`config.mk`:
```
export PLATFORM = ihp-sg13g2
export DESIGN_NAME = fetch_decode_flat
export DESIGN_NICKNAME = d
export VERILOG_FILES = /design/src/rtl/fetch_decode_if.sv /design/src/rtl/fetch_decode.sv /design/src/flat_wrapper.sv
export SDC_FILE = /design/constraint.sdc
export NUM_CORES = 1
export LEC_CHECK = 0
export ABC_AREA = 1
export BUFFER_PORTS_ARGS = -buffer_cell sg13g2_buf_4
export CORE_MARGIN = 24
export CORE_UTILIZATION = 57
export DETAILED_ROUTE_END_ITERATION = 7
export PLACE_DENSITY = 0.88
export SLEW_MARGIN = 0
export SYNTH_ARGS = -nofsm -noshare
export SYNTH_HDL_FRONTEND = slang
export SYNTH_SLANG_ARGS = --single-unit
export TNS_END_PERCENT = 10
```
`constraint.sdc`:
```
create_clock -name clk -period 1.9 [get_ports clk]
set_input_delay 0.095 -clock clk [delete_from_list [all_inputs] [get_ports clk]]
set_output_delay 0.095 -clock clk [all_outputs]
set_load 0.02 [all_outputs]
```
`src/rtl/fetch_decode_if.sv`:
```
// rtl/fetch_decode_if.sv - PC, instruction memory, stall/completion and decoded-field bundle
// between the CHIP-8 front end (master) and its environment (slave).
interface fetch_decode_if;
    logic [15:0] pc_rd;
    logic [15:0] pc_wr;
    logic        pc_en;
    logic        imem_en;
    logic [11:0] imem_addr;
    logic [15:0] imem_data;
    logic        stall;
    logic        exec_done;
    logic        issue;
    logic [5:0]  decode;
    logic [3:0]  x;
    logic [3:0]  y;
    logic [3:0]  n;
    logic [7:0]  val;
    logic [11:0] addr;
    logic        illegal;

    modport master (
        input  pc_rd, imem_data, stall, exec_done,
        output pc_wr, pc_en, imem_en, imem_addr, issue, decode, x, y, n, val, addr, illegal
    );

    modport slave (
        output pc_rd, imem_data, stall, exec_done,
        input  pc_wr, pc_en, imem_en, imem_addr, issue, decode, x, y, n, val, addr, illegal
    );
endinterface

```
`src/rtl/fetch_decode.sv`:
```
// rtl/fetch_decode.sv - CHIP-8 fetch/decode front end: one instruction in flight,
// PC advanced in DECODE, fields held until the next DECODE.
module fetch_decode (
    input  logic          clk,
    input  logic          rst,
    fetch_decode_if.master bus
);
    typedef enum logic [2:0] {FETCH, WAIT, DECODE, ISSUE, EXEC} state_t;

    state_t      state;
    logic [15:0] ir;
    logic [5:0]  code;

    // The read strobe must appear in the FETCH cycle itself, so it follows stall directly.
    assign bus.imem_en   = (state == FETCH) && !bus.stall && !rst;
    assign bus.imem_addr = bus.imem_en ? bus.pc_rd[11:0] : 12'h000;

    always_comb begin
        code = 6'd0;
        case (ir[15:12])
            4'h0: begin
                if (ir[11:0] == 12'h0E0)      code = 6'd1;
                else if (ir[11:0] == 12'h0EE) code = 6'd2;
            end
            4'h1: code = 6'd3;
            4'h2: code = 6'd4;
            4'h3: code = 6'd5;
            4'h4: code = 6'd6;
            4'h5: if (ir[3:0] == 4'h0) code = 6'd7;
            4'h6: code = 6'd8;
            4'h7: code = 6'd9;
            4'h8: begin
                if (ir[3:0] <= 4'h7)      code = 6'd10 + {2'b00, ir[3:0]};
                else if (ir[3:0] == 4'hE) code = 6'd18;
            end
            4'h9: if (ir[3:0] == 4'h0) code = 6'd19;
            4'hA: code = 6'd20;
            4'hB: code = 6'd21;
            4'hC: code = 6'd22;
            4'hD: code = 6'd23;
            4'hE: begin
                case (ir[7:0])
                    8'h9E:   code = 6'd24;
                    8'hA1:   code = 6'd25;
                    default: code = 6'd0;
                endcase
            end
            default: begin
                // Code 31 is reserved, so Fx29 jumps straight to 32.
                case (ir[7:0])
                    8'h07:   code = 6'd26;
                    8'h0A:   code = 6'd27;
                    8'h15:   code = 6'd28;
                    8'h18:   code = 6'd29;
                    8'h1E:   code = 6'd30;
                    8'h29:   code = 6'd32;
                    8'h33:   code = 6'd33;
                    8'h55:   code = 6'd34;
                    8'h65:   code = 6'd35;
                    default: code = 6'd0;
                endcase
            end
        endcase
    end

    always_ff @(posedge clk) begin
        if (rst) begin
            state       <= FETCH;
            ir          <= 16'h0000;
            bus.pc_wr   <= 16'h0000;
            bus.pc_en   <= 1'b0;
            bus.issue   <= 1'b0;
            bus.illegal <= 1'b0;
            bus.decode  <= 6'd0;
            bus.x       <= 4'h0;
            bus.y       <= 4'h0;
            bus.n       <= 4'h0;
            bus.val     <= 8'h00;
            bus.addr    <= 12'h000;
        end else begin
            bus.pc_en   <= 1'b0;
            bus.issue   <= 1'b0;
            bus.illegal <= 1'b0;
            case (state)
                FETCH: begin
                    if (!bus.stall) state <= WAIT;
                end
                WAIT: begin
                    ir        <= bus.imem_data;
                    bus.pc_en <= 1'b1;
                    bus.pc_wr <= bus.pc_rd + 16'd1;
                    state     <= DECODE;
                end
                DECODE: begin
                    bus.decode <= code;
                    // Bnnn jumps relative to V0, which execute reads through its vx port.
                    bus.x      <= (ir[15:12] == 4'hB) ? 4'h0 : ir[11:8];
                    bus.y      <= ir[7:4];
                    bus.n      <= ir[3:0];
                    bus.val    <= ir[7:0];
                    bus.addr   <= ir[11:0];
                    if (code == 6'd0) begin
                        bus.illegal <= 1'b1;
                        state       <= FETCH;
                    end else begin
                        bus.issue <= 1'b1;
                        state     <= ISSUE;
                    end
                end
                ISSUE: begin
                    state <= bus.exec_done ? FETCH : EXEC;
                end
                EXEC: begin
                    if (bus.exec_done) state <= FETCH;
                end
                default: state <= FETCH;
            endcase
        end
    end
endmodule

```
`src/flat_wrapper.sv`:
```
// flat-port wrapper written by rule: the top's interface ports become plain ports
module fetch_decode_flat 
  (clk, rst, bus_pc_rd, bus_imem_data, bus_stall, bus_exec_done, bus_pc_wr, bus_pc_en, bus_imem_en, bus_imem_addr, bus_issue, bus_decode, bus_x, bus_y, bus_n, bus_val, bus_addr, bus_illegal);
  fetch_decode_if bus_i ();
  input  logic clk;
  input  logic rst;
  input wire logic [$bits(bus_i.pc_rd)-1:0] bus_pc_rd;
  input wire logic [$bits(bus_i.imem_data)-1:0] bus_imem_data;
  input wire logic [$bits(bus_i.stall)-1:0] bus_stall;
  input wire logic [$bits(bus_i.exec_done)-1:0] bus_exec_done;
  output wire logic [$bits(bus_i.pc_wr)-1:0] bus_pc_wr;
  output wire logic [$bits(bus_i.pc_en)-1:0] bus_pc_en;
  output wire logic [$bits(bus_i.imem_en)-1:0] bus_imem_en;
  output wire logic [$bits(bus_i.imem_addr)-1:0] bus_imem_addr;
  output wire logic [$bits(bus_i.issue)-1:0] bus_issue;
  output wire logic [$bits(bus_i.decode)-1:0] bus_decode;
  output wire logic [$bits(bus_i.x)-1:0] bus_x;
  output wire logic [$bits(bus_i.y)-1:0] bus_y;
  output wire logic [$bits(bus_i.n)-1:0] bus_n;
  output wire logic [$bits(bus_i.val)-1:0] bus_val;
  output wire logic [$bits(bus_i.addr)-1:0] bus_addr;
  output wire logic [$bits(bus_i.illegal)-1:0] bus_illegal;
  assign bus_i.pc_rd = bus_pc_rd;
  assign bus_i.imem_data = bus_imem_data;
  assign bus_i.stall = bus_stall;
  assign bus_i.exec_done = bus_exec_done;
  assign bus_pc_wr = bus_i.pc_wr;
  assign bus_pc_en = bus_i.pc_en;
  assign bus_imem_en = bus_i.imem_en;
  assign bus_imem_addr = bus_i.imem_addr;
  assign bus_issue = bus_i.issue;
  assign bus_decode = bus_i.decode;
  assign bus_x = bus_i.x;
  assign bus_y = bus_i.y;
  assign bus_n = bus_i.n;
  assign bus_val = bus_i.val;
  assign bus_addr = bus_i.addr;
  assign bus_illegal = bus_i.illegal;
  fetch_decode u_core (.clk(clk), .rst(rst), .bus(bus_i));
endmodule
```
==> results of run 1 <==
==> registers in the layout, indices dropped and copies added, names as in the netlist <==
register and flops:
u_core.bus.addr 12, u_core.bus.issue 1, u_core.state 3, u_core.ir 16, u_core.bus.pc_wr 16, u_core.bus.illegal 1, u_core.bus.x 4, u_core.bus.pc_en 1
u_core.bus.decode 6
==> power breakdown <==
group / switching (µW) / internal [µW] / total, µW
Sequential: 127 / 2030 / 2160
Clock: 359 / 639 / 998
Combinational: 637 / 460 / 1100
Total: 1120 / 3130 / 4260
==> final cells by class <==
| type | count | share of cell area [%] |
|---|---|---|
| clock buffer | 17 | 4.54 |
| clock inverter | 4 | 0.252 |
| inverter | 44 | 2.79 |
| multi-input combinational | 269 | 28.5 |
| sequential | 60 | 34.0 |
| tie | 60 | 5.04 |
| timing repair buffer | 158 | 24.8 |
==> worst max-delay path: cells and delay by family <==
| family | cells | cell delay [ps] |
|---|---|---|
| and+or+nand+nor | 10 | 1360 |
| buffers and inverters | 2 | 460 |
==> repair_timing <==
| item | 4_1_cts | 5_1_grt |
|---|---|---|
| endpoints found under the hold margin | 28 | 1 |
| setup endpoints to repair | 0 | 0 |
| hold buffers | 25 | 1 |
==> cells by family after synthesis <==
logic type	share of synthesized area (%)
AOI/OAI and AO/OA	18.5
buffers and inverters	8.39
other	0.123
and+or+nand+nor	20.5
xor gates and xnor gates	2.70
DFF	49.8
==> per-layer routing <==
metal | vias up | wire [µm] | track usage (%)
Metal5 | - | 12 | 0
Metal3 | 155 | 5930 | 13.3
Metal2 | 1557 | 8070 | 25.5
Metal4 | 3 | 773 | 0.187
Metal1 | 1757 | - | -
==> worst paths after layout <==
kind / start / endpoint / slack [ps] / cells after the start
min reg2reg: u_core.bus.x[1]$_SDFFE_PP0P_ / u_core.bus.x[1]$_SDFFE_PP0P_ / 310 / 2
max reg2reg: u_core.ir[1]$_SDFFE_PP0P_ / u_core.state[0]$_SDFFE_PP0P_ / 360 / 12
max: bus_pc_rd[1] / u_core.bus.pc_wr[15]$_SDFFE_PP0P_ / 190 / 12
min: bus_pc_rd[10] / u_core.bus.pc_wr[10]$_SDFFE_PP0P_ / 60 / 4
==> through the flow <==
stage	total power (µW)	area (µm²)	hold slack [ps]	worst slack [ps]	utilization (%)
final	4260	8640	57.1	188	86.4
after detailed placement	3210	7800	255	299	78.0
after CTS	4250	8620	6.12	247	86.2
after global placement	3170	7800	251	401	78.0
after global routing	4460	8640	57.4	31.2	86.4
after floorplan	2730	6330	148	591	-
==> cell usage in the layout (no fill, tap or decap), types with 10 or more instances in the layout <==
cell type / instances
nand3_1: 23
nor2_1: 35
buf_1: 27
dfrbpq_1: 60
nor2b_1: 10
a21oi_1: 60
dlygate4sd3_1: 26
nand2_1: 30
buf_8: 16
o21ai_1: 56
tiehi: 60
xnor2_1: 11
buf_4: 106
inv_1: 47
==> flow_summary.ini, run 1 <==
[run_status]
status = finished with violations
violations = fanout limit

[yosys]
synth.avg_cell_area_um2 = 14.5
synthCells = 407
syn_area_um2 = 5900
synth_area_leader_cell = dfrbpq_1
ys_seq_area_share_pct = 49.8
synth_warnings = 1
ys.flop_type = dfrbpq_1
yosys-top-cells-area = dfrbpq_1, a21oi_1, o21ai_1, nor2_1, inv_1
synth_cell_types = 23
ys_seq_elements = 60
synth_top_area_share_pct = 49.8
synthTopCellsByCount = a21oi_1, dfrbpq_1, o21ai_1

[clock_network]
cts_made_buffers = 17
cts.sinks = 60
cts.clk_slew.worst_paths_ps = 30
root_buffer = buf_4
tritoncts = built
h-tree-depth = 4
cts_setup_buffers = 0
cts_buffer_depth = 2
ctsResizeCount = 0
clock_latency_ps = 330

[timing]
worstMarginPinSlew_ps = 258
finalSetupTns_ps = 0
fin_crit_ps = 1710
setup_violations = 0
rsz0062_at_grt = false
slew_violations = 0
max_freq_mhz = 584
fin_crit_sh_pct = 90.1
drv_fanout = 1
relSlewSlack_pct = 89.7
skew_ps = 8.46
final_hold_viol_count = 0

[routing]
dr.pass1.iters = 4
drc = 0
viasPerCell = 5.67
avgRoutedWirePerCell_um = 24.2
drt_iter0_drc = 348
ant_nets = 0
vias = 3472
routed_wl_mm = 14.8

[global_route]
grt_pass1_vias = 3445
antenna_found_initial = 0
grt_max_degree = 17
grt_usage_pct = 9.39
grt-ovfl-total = 0
grt_pass1_wl_mm = 23.2

[die]
rows = 26
die_y_um = 150
tapCellCount = 0
die_w_um = 150
fp.coreArea_um2 = 10000
io_pins = 106
start_util_pct = 59.0
die-area_um2 = 22400

[placement]
gp_congestion = 0.544
dp_hpwl_mm = 11.3
dpl.cell_count = 565
io_buffers = 105

[critical_path]
worst-path-max-fanout = 4
max_stage_delay_ps = 360
worst_path_max_delay_cell = dlygate4sd3_1
cpMostUsedCell = nor3_2
end_kind = flip-flop
worstPathCellList = dlygate4sd3_1, buf_4, nand2_2, nor3_2, nand4_1, nor3_2, nand4_1, nor3_2, nand2_1, nand2_1, nor2b_2, nor2b_2
arrival_ps = 1930
cp-start-kind = input port
cp.required_ps = 2120
crit_type = in -> reg

[pwr]
ir_drop_mv = 4.60
leakage_uw = 0.167
power_density_nw_per_um2 = 493

[final_layout]
area.sequential_um2 = 2940
final_nets = 646
multi_input_area_um2 = 2460
fillers = 341
diodes = 0
final_cells = 612
area_growth_pct = 46.3
final_layout_size_suffix_gt1_share_pct = 21.1

[hold_path]
hp-class = in -> reg

[job]
max-cap-violations = 0
(Power assumes the default switching activity.)
==> run 2, diff against run 1 <==
--- a/config.mk
+++ b/config.mk
@@ -8,9 +8,11 @@
 export ABC_AREA = 1
 export BUFFER_PORTS_ARGS = -buffer_cell sg13g2_buf_4
 export CORE_MARGIN = 24
-export CORE_UTILIZATION = 57
+export CORE_UTILIZATION = 58
+export CTS_BUF_LIST = sg13g2_buf_8
 export DETAILED_ROUTE_END_ITERATION = 7
-export PLACE_DENSITY = 0.88
+export PLACE_DENSITY = 0.89
+export RECOVER_POWER = 100
 export SLEW_MARGIN = 0
 export SYNTH_ARGS = -nofsm -noshare
 export SYNTH_HDL_FRONTEND = slang
==> run 2 against run 1 <==
  * The run still ends with fanout limit unresolved
  * Sequential cell count did not move
  * Worst hold slack got worse by 29 ps
  * Worst setup slack improved by 120 ps
  * Fmax rose by 7.3%
  * Register-to-register slack barely moved
  * Non-clock buffer count fell by 27
  * Die area fell by 1.2%
  * Sequential power barely moved
  * Critical endpoint unchanged
==> flow_summary.ini, run 2 (synthesis gave the netlist of run 1 again) <==
[global_route]
use_metal3_pct = 13.2
grt-ovfl-total = 0
grt_pass1_wl_mm = 21.1
antenna_found_initial = 0
grtUsagemetal4_pct = 0
use_metal2_pct = 22.6
grt-busiest-layer = Metal2
grt_pass1_vias = 3271
grt_usage_pct = 8.70
grt_max_degree = 17

[die]
tapCellCount = 0
fp.coreArea_um2 = 9910
die_w_um = 149
die-area_um2 = 22200
io_pins = 106
start_util_pct = 59.6
rows = 26
die_y_um = 149

[placement]
placed_cell_area_um2 = 7790
gp_congestion = 0.553
io_buffers = 105
dp_hpwl_mm = 11.0

[final_layout]
final_cell_mix = buf_1, a21oi_1, dfrbpq_1, tiehi, o21ai_1
diodes = 0
final_common_cell = buf_1
final_nets = 619
finish.instance_area_um2 = 7690
largestRegisters = u_core.bus.pc_wr x16, u_core.ir x16, u_core.bus.addr x12
area_growth_pct = 30.3
fin_util_pct = 77.6
final_layout_size_suffix_gt1_share_pct = 9.74

[clock_network]
cts_hold_buf = 0
ctsResizeCount = 0
cts.clk_slew.worst_paths_ps = 30
cts.sinks = 60
cts_made_buffers = 17
clock_latency_ps = 220
cts_setup_buffers = 0
h-tree-depth = 4
root_buffer = buf_8
tritoncts = built
cts_buffer_depth = 2

[critical_path]
cpLargestDelayFamily = simple AND/OR/NAND/NOR gates
worstPathCellList = buf_4, nand2_2, nor3_2, nand4_1, nor3_1, nand4_1, nor3_1, nand2_1, nand2_1, nor2b_2, nor2b_2
max_stage_delay_ps = 280
arrival_ps = 1710
crit_type = in -> reg
cp-start-kind = input port
worst_path_max_delay_cell = nor3_1
worst-path-max-fanout = 4
path_buf_inv = 1
end_kind = flip-flop
cp.required_ps = 2010

[routing]
routed_wl_mm = 13.5
viasPerCell = 5.55
drc = 0
drt_iter0_drc = 244
dr.pass1.iters = 4
vias = 3246
avgRoutedWirePerCell_um = 23.1
ant_nets = 0

[timing]
finalSetupTns_ps = 0
max_freq_mhz = 627
skew_ps = 3.22
worstMarginPinSlew_ps = 284
drv_fanout = 1
fin_crit_sh_pct = 84.0
setup_violations = 0
rsz0062_at_grt = false
hold_ws_ps = 28.1
fin_crit_ps = 1600
slew_violations = 0
relSlewSlack_pct = 88.7
final_hold_viol_count = 0

[pwr]
ir_drop_mv = 7.44
leakage_uw = 0.185
power_uw = 4060
power_density_nw_per_um2 = 527

[run_status]
status = finished with violations
violations = fanout limit

[hold_path]
hp-class = in -> reg

[job]
max-cap-violations = 0
run 2: cell types whose count changed in the layout (fill, tap and decap cells not counted), sizes merged:
cell	previous run	this run
dlygate4sd3	26	0
buf	149	148
run 2: worst paths after layout:
kind / from / end / slack [ps] / cells after the start
worst max-delay path: bus_pc_rd[0] / u_core.bus.pc_wr[15]$_SDFFE_PP0P_ / 300 / 11
worst min-delay path: rst / u_core.state[1]$_SDFFE_PP0P_ / 30 / 2
worst max register to register: u_core.ir[13]$_SDFFE_PP0P_ / u_core.state[0]$_SDFFE_PP0P_ / 370 / 11
worst min register to register: u_core.bus.x[1]$_SDFFE_PP0P_ / u_core.bus.x[1]$_SDFFE_PP0P_ / 300 / 2
run 2: layout make-up:
class	instances	area (µm²)
fillers	445	2220
multi-input cells	269	2450
inverters	44	241
repair buffers	131	1200
clock inverters	4	21.8
tie cells	60	435
clock buffers	17	401
flip-flops and latches	60	2940
run 2: layer usage:
metal | share of wire [%] | routed length, µm
Metal5 | 0 | 0
Metal4 | 3.7 | 496
Metal3 | 43 | 5800
Metal2 | 53 | 7240
run 2: power by group:
group	total, µW	switching (µW)	internal, µW
Sequential	2150	111	2040
Combinational	895	606	289
Clock	1010	357	655
run 2: through the flow:
step,worst slack [ps],instances
finish,305,585
detailed placement,330,564
floorplan,591,466
global route,107,585
CTS,402,585
global placement,398,564
==> run 3, diff against run 2 <==
--- a/config.mk
+++ b/config.mk
@@ -5,13 +5,13 @@
 export SDC_FILE = /design/constraint.sdc
 export NUM_CORES = 1
 export LEC_CHECK = 0
-export ABC_AREA = 1
+export ABC_AREA = 0
 export BUFFER_PORTS_ARGS = -buffer_cell sg13g2_buf_4
 export CORE_MARGIN = 24
-export CORE_UTILIZATION = 58
+export CORE_UTILIZATION = 49
 export CTS_BUF_LIST = sg13g2_buf_8
 export DETAILED_ROUTE_END_ITERATION = 7
-export PLACE_DENSITY = 0.89
+export PLACE_DENSITY = 0.79
 export RECOVER_POWER = 100
 export SLEW_MARGIN = 0
 export SYNTH_ARGS = -nofsm -noshare
==> constraint.sdc (replaced) <==
create_clock -name clk -period 1.3 [get_ports clk]
set_input_delay 0.065 -clock clk [delete_from_list [all_inputs] [get_ports clk]]
set_output_delay 0.065 -clock clk [all_outputs]
set_load 0.02 [all_outputs]
==> run 3 against run 2 <==
  * The flow still finishes with violations (fanout limit)
  * Final area increased by 12%
  * Routed wire length increased by 14%
  * Synthesized cell count increased by 4.2%
  * Clock skew about the same
  * Core utilization decreased by 8.0 points
  * Worst hold slack got worse by 15 ps
  * Sequential power increased by 26%
  * Cell count increased by 8.9%
  * Highest routed layer unchanged
==> flow_summary.ini, run 3 <==
[run_status]
status = finished with violations
violations = fanout limit

[hold_path]
hp-start = bus_imem_data[14]
hp-class = in -> reg

[yosys]
synth_compound_area_share_pct = 11.7
synth_warnings = 1
ys_seq_area_share_pct = 47.1
ys_seq_elements = 60
synth.avg_cell_area_um2 = 14.7
synth_comb_area_leader = simple AND/OR/NAND/NOR gates
synthTopCellsByCount = nand2_1, dfrbpq_1, a21oi_1
yosys-top-cells-area = dfrbpq_1, nand2_1, a21oi_1, nor2_1, buf_1
synthMostInstantiatedCell = nand2_1
syn_area_um2 = 6240
synth_top_area_share_pct = 47.1
synth_xor_area_share_pct = 3.95
synth_cell_types = 32
synth_area_leader_cell = dfrbpq_1
synthMuxAreaShare_pct = 0.291
yosys.area_share.simple_pct = 29.9
synthCells = 424
ys.flop_type = dfrbpq_1

[die]
die_w_um = 161
fp.coreArea_um2 = 12400
die_y_um = 161
start_util_pct = 50.5
io_pins = 106
die-area_um2 = 25900
tapCellCount = 0
rows = 29

[routing]
vias = 3535
ant_nets = 0
drt_iter0_drc = 260
drc = 0
routed_wl_mm = 15.4
avgRoutedWirePerCell_um = 24.2
dr.pass1.iters = 4
viasPerCell = 5.55

[timing]
skew_ps = 3.27
drv_fanout = 1
final_hold_viol_count = 0
worstMarginPinSlew_ps = 305
fin_crit_ps = 1280
rsz0062_at_grt = true
fin_crit_sh_pct = 98.8
relSlewSlack_pct = 87.8
slew_violations = 0
max_freq_mhz = 779
setup_violations = 0

[final_layout]
fin_util_pct = 69.7
final_layout_size_suffix_gt1_share_pct = 17.3
area_growth_pct = 38.0
final_common_cell = buf_1
final_cells = 637
final_nets = 671
largestRegisters = u_core.bus.pc_wr x16, u_core.ir x16, u_core.bus.addr x12
final_cell_mix = buf_1, nand2_1, tiehi
diodes = 0

[pwr]
power_density_nw_per_um2 = 565
leakage_uw = 0.280
power_uw = 4860
ir_drop_mv = 14.4

[clock_network]
tritoncts = built
root_buffer = buf_8
cts.sinks = 60
cts.clk_slew.worst_paths_ps = 30
cts_buffer_depth = 2
h-tree-depth = 4
cts_made_buffers = 17
clock_latency_ps = 220

[critical_path]
cp-start-kind = flip-flop
crit_type = reg -> reg
cp.required_ps = 1370
cpMostUsedCell = nand4_1
worst-path-max-fanout = 4
critPathLaunch = u_core.ir[5]$_SDFFE_PP0P_
worstPathCellList = nor2b_2, nand4_1, buf_2, or4_1, nand4_1, buf_4, nor4_1, a221oi_1
max_stage_delay_ps = 200
worst_path_max_delay_cell = dfrbpq_2
rr_startpoint = u_core.ir[5]$_SDFFE_PP0P_
r2r_setup_slack_ps = 20
end_kind = flip-flop
arrival_ps = 1360

[placement]
dpl.cell_count = 603
dp_hpwl_mm = 12.1
gp_congestion = 0.528
io_buffers = 105

[global_route]
grt-ovfl-total = 0
grt_max_degree = 17
grt_pass1_wl_mm = 22.4
grt_pass1_vias = 3345
antenna_found_initial = 0
grt_usage_pct = 7.74

[job]
max-cap-violations = 0
-- run 3: cells by family after synthesis --
logic type,after synthesis
AOI/OAI and AO/OA,76
and+or+nand+nor,216
DFF,60
other,1
muxes,1
buffers and inverters,53
xor gates and xnor gates,17
-- run 3: final cells by class --
type / instances / area, µm²
fill: 646 / 3750
sequential: 60 / 2960
inverter: 10 / 54.4
clock inverter: 4 / 21.8
clock buffer: 17 / 401
timing repair buffer: 176 / 1780
tie: 60 / 435
multi-input combinational: 310 / 2960
-- run 3: what timing repair did --
| action | CTS | global route |
|---|---|---|
| resized for setup | 2 | 33 |
| hold endpoints to repair | 3 | 0 |
| pin swaps | 0 | 10 |
| setup buffers | 0 | 10 |
| cloned | 0 | 0 |
| hold buffers | 3 | 0 |
| endpoints found under the setup margin | 14 | 16 |
-- run 3: critical path: cells and delay by family (launching register included) --
family                 cells  cell delay [ps]
AOI/OAI and AO/OA          1              140
DFF                        1              200
and+or+nand+nor            5              580
buffers and inverters      2              230
-- run 3: path summary, 6_finish.rpt --
kind | to | cells past startpoint
min reg2reg | u_core.bus.addr[9]$_SDFFE_PP0P_ | 2
min | u_core.ir[14]$_SDFFE_PP0P_ | 3
max reg2reg | u_core.state[0]$_SDFFE_PP0P_ | 8
max | u_core.state[0]$_SDFFE_PP0P_ | 8
-- run 3: metal layers --
metal,vias up,track usage [%],wire [µm]
Metal2,1565,20.7,8580
Metal5,-,0,0
Metal4,0,0.505,781
Metal1,1839,-,-
Metal3,131,10.9,6050
-- run 3: stage by stage --
step	setup slack [ps]	TNS, ps	cell area, µm²	hold WS (ps)
2_1_floorplan	149	0	6670	123
3_3_place_gp	-43.6	-62.0	8310	200
3_5_place_dp	-74.9	-117	8310	204
4_1_cts	-34.7	-58.2	8790	1.35
5_1_grt	-50.1	-87.3	8610	5.24
6_report	15.7	0	8610	12.7
-- run 3: power by group --
part	internal [µW]	switching, µW
clock network	957	539
registers	2650	58.9
logic	289	372
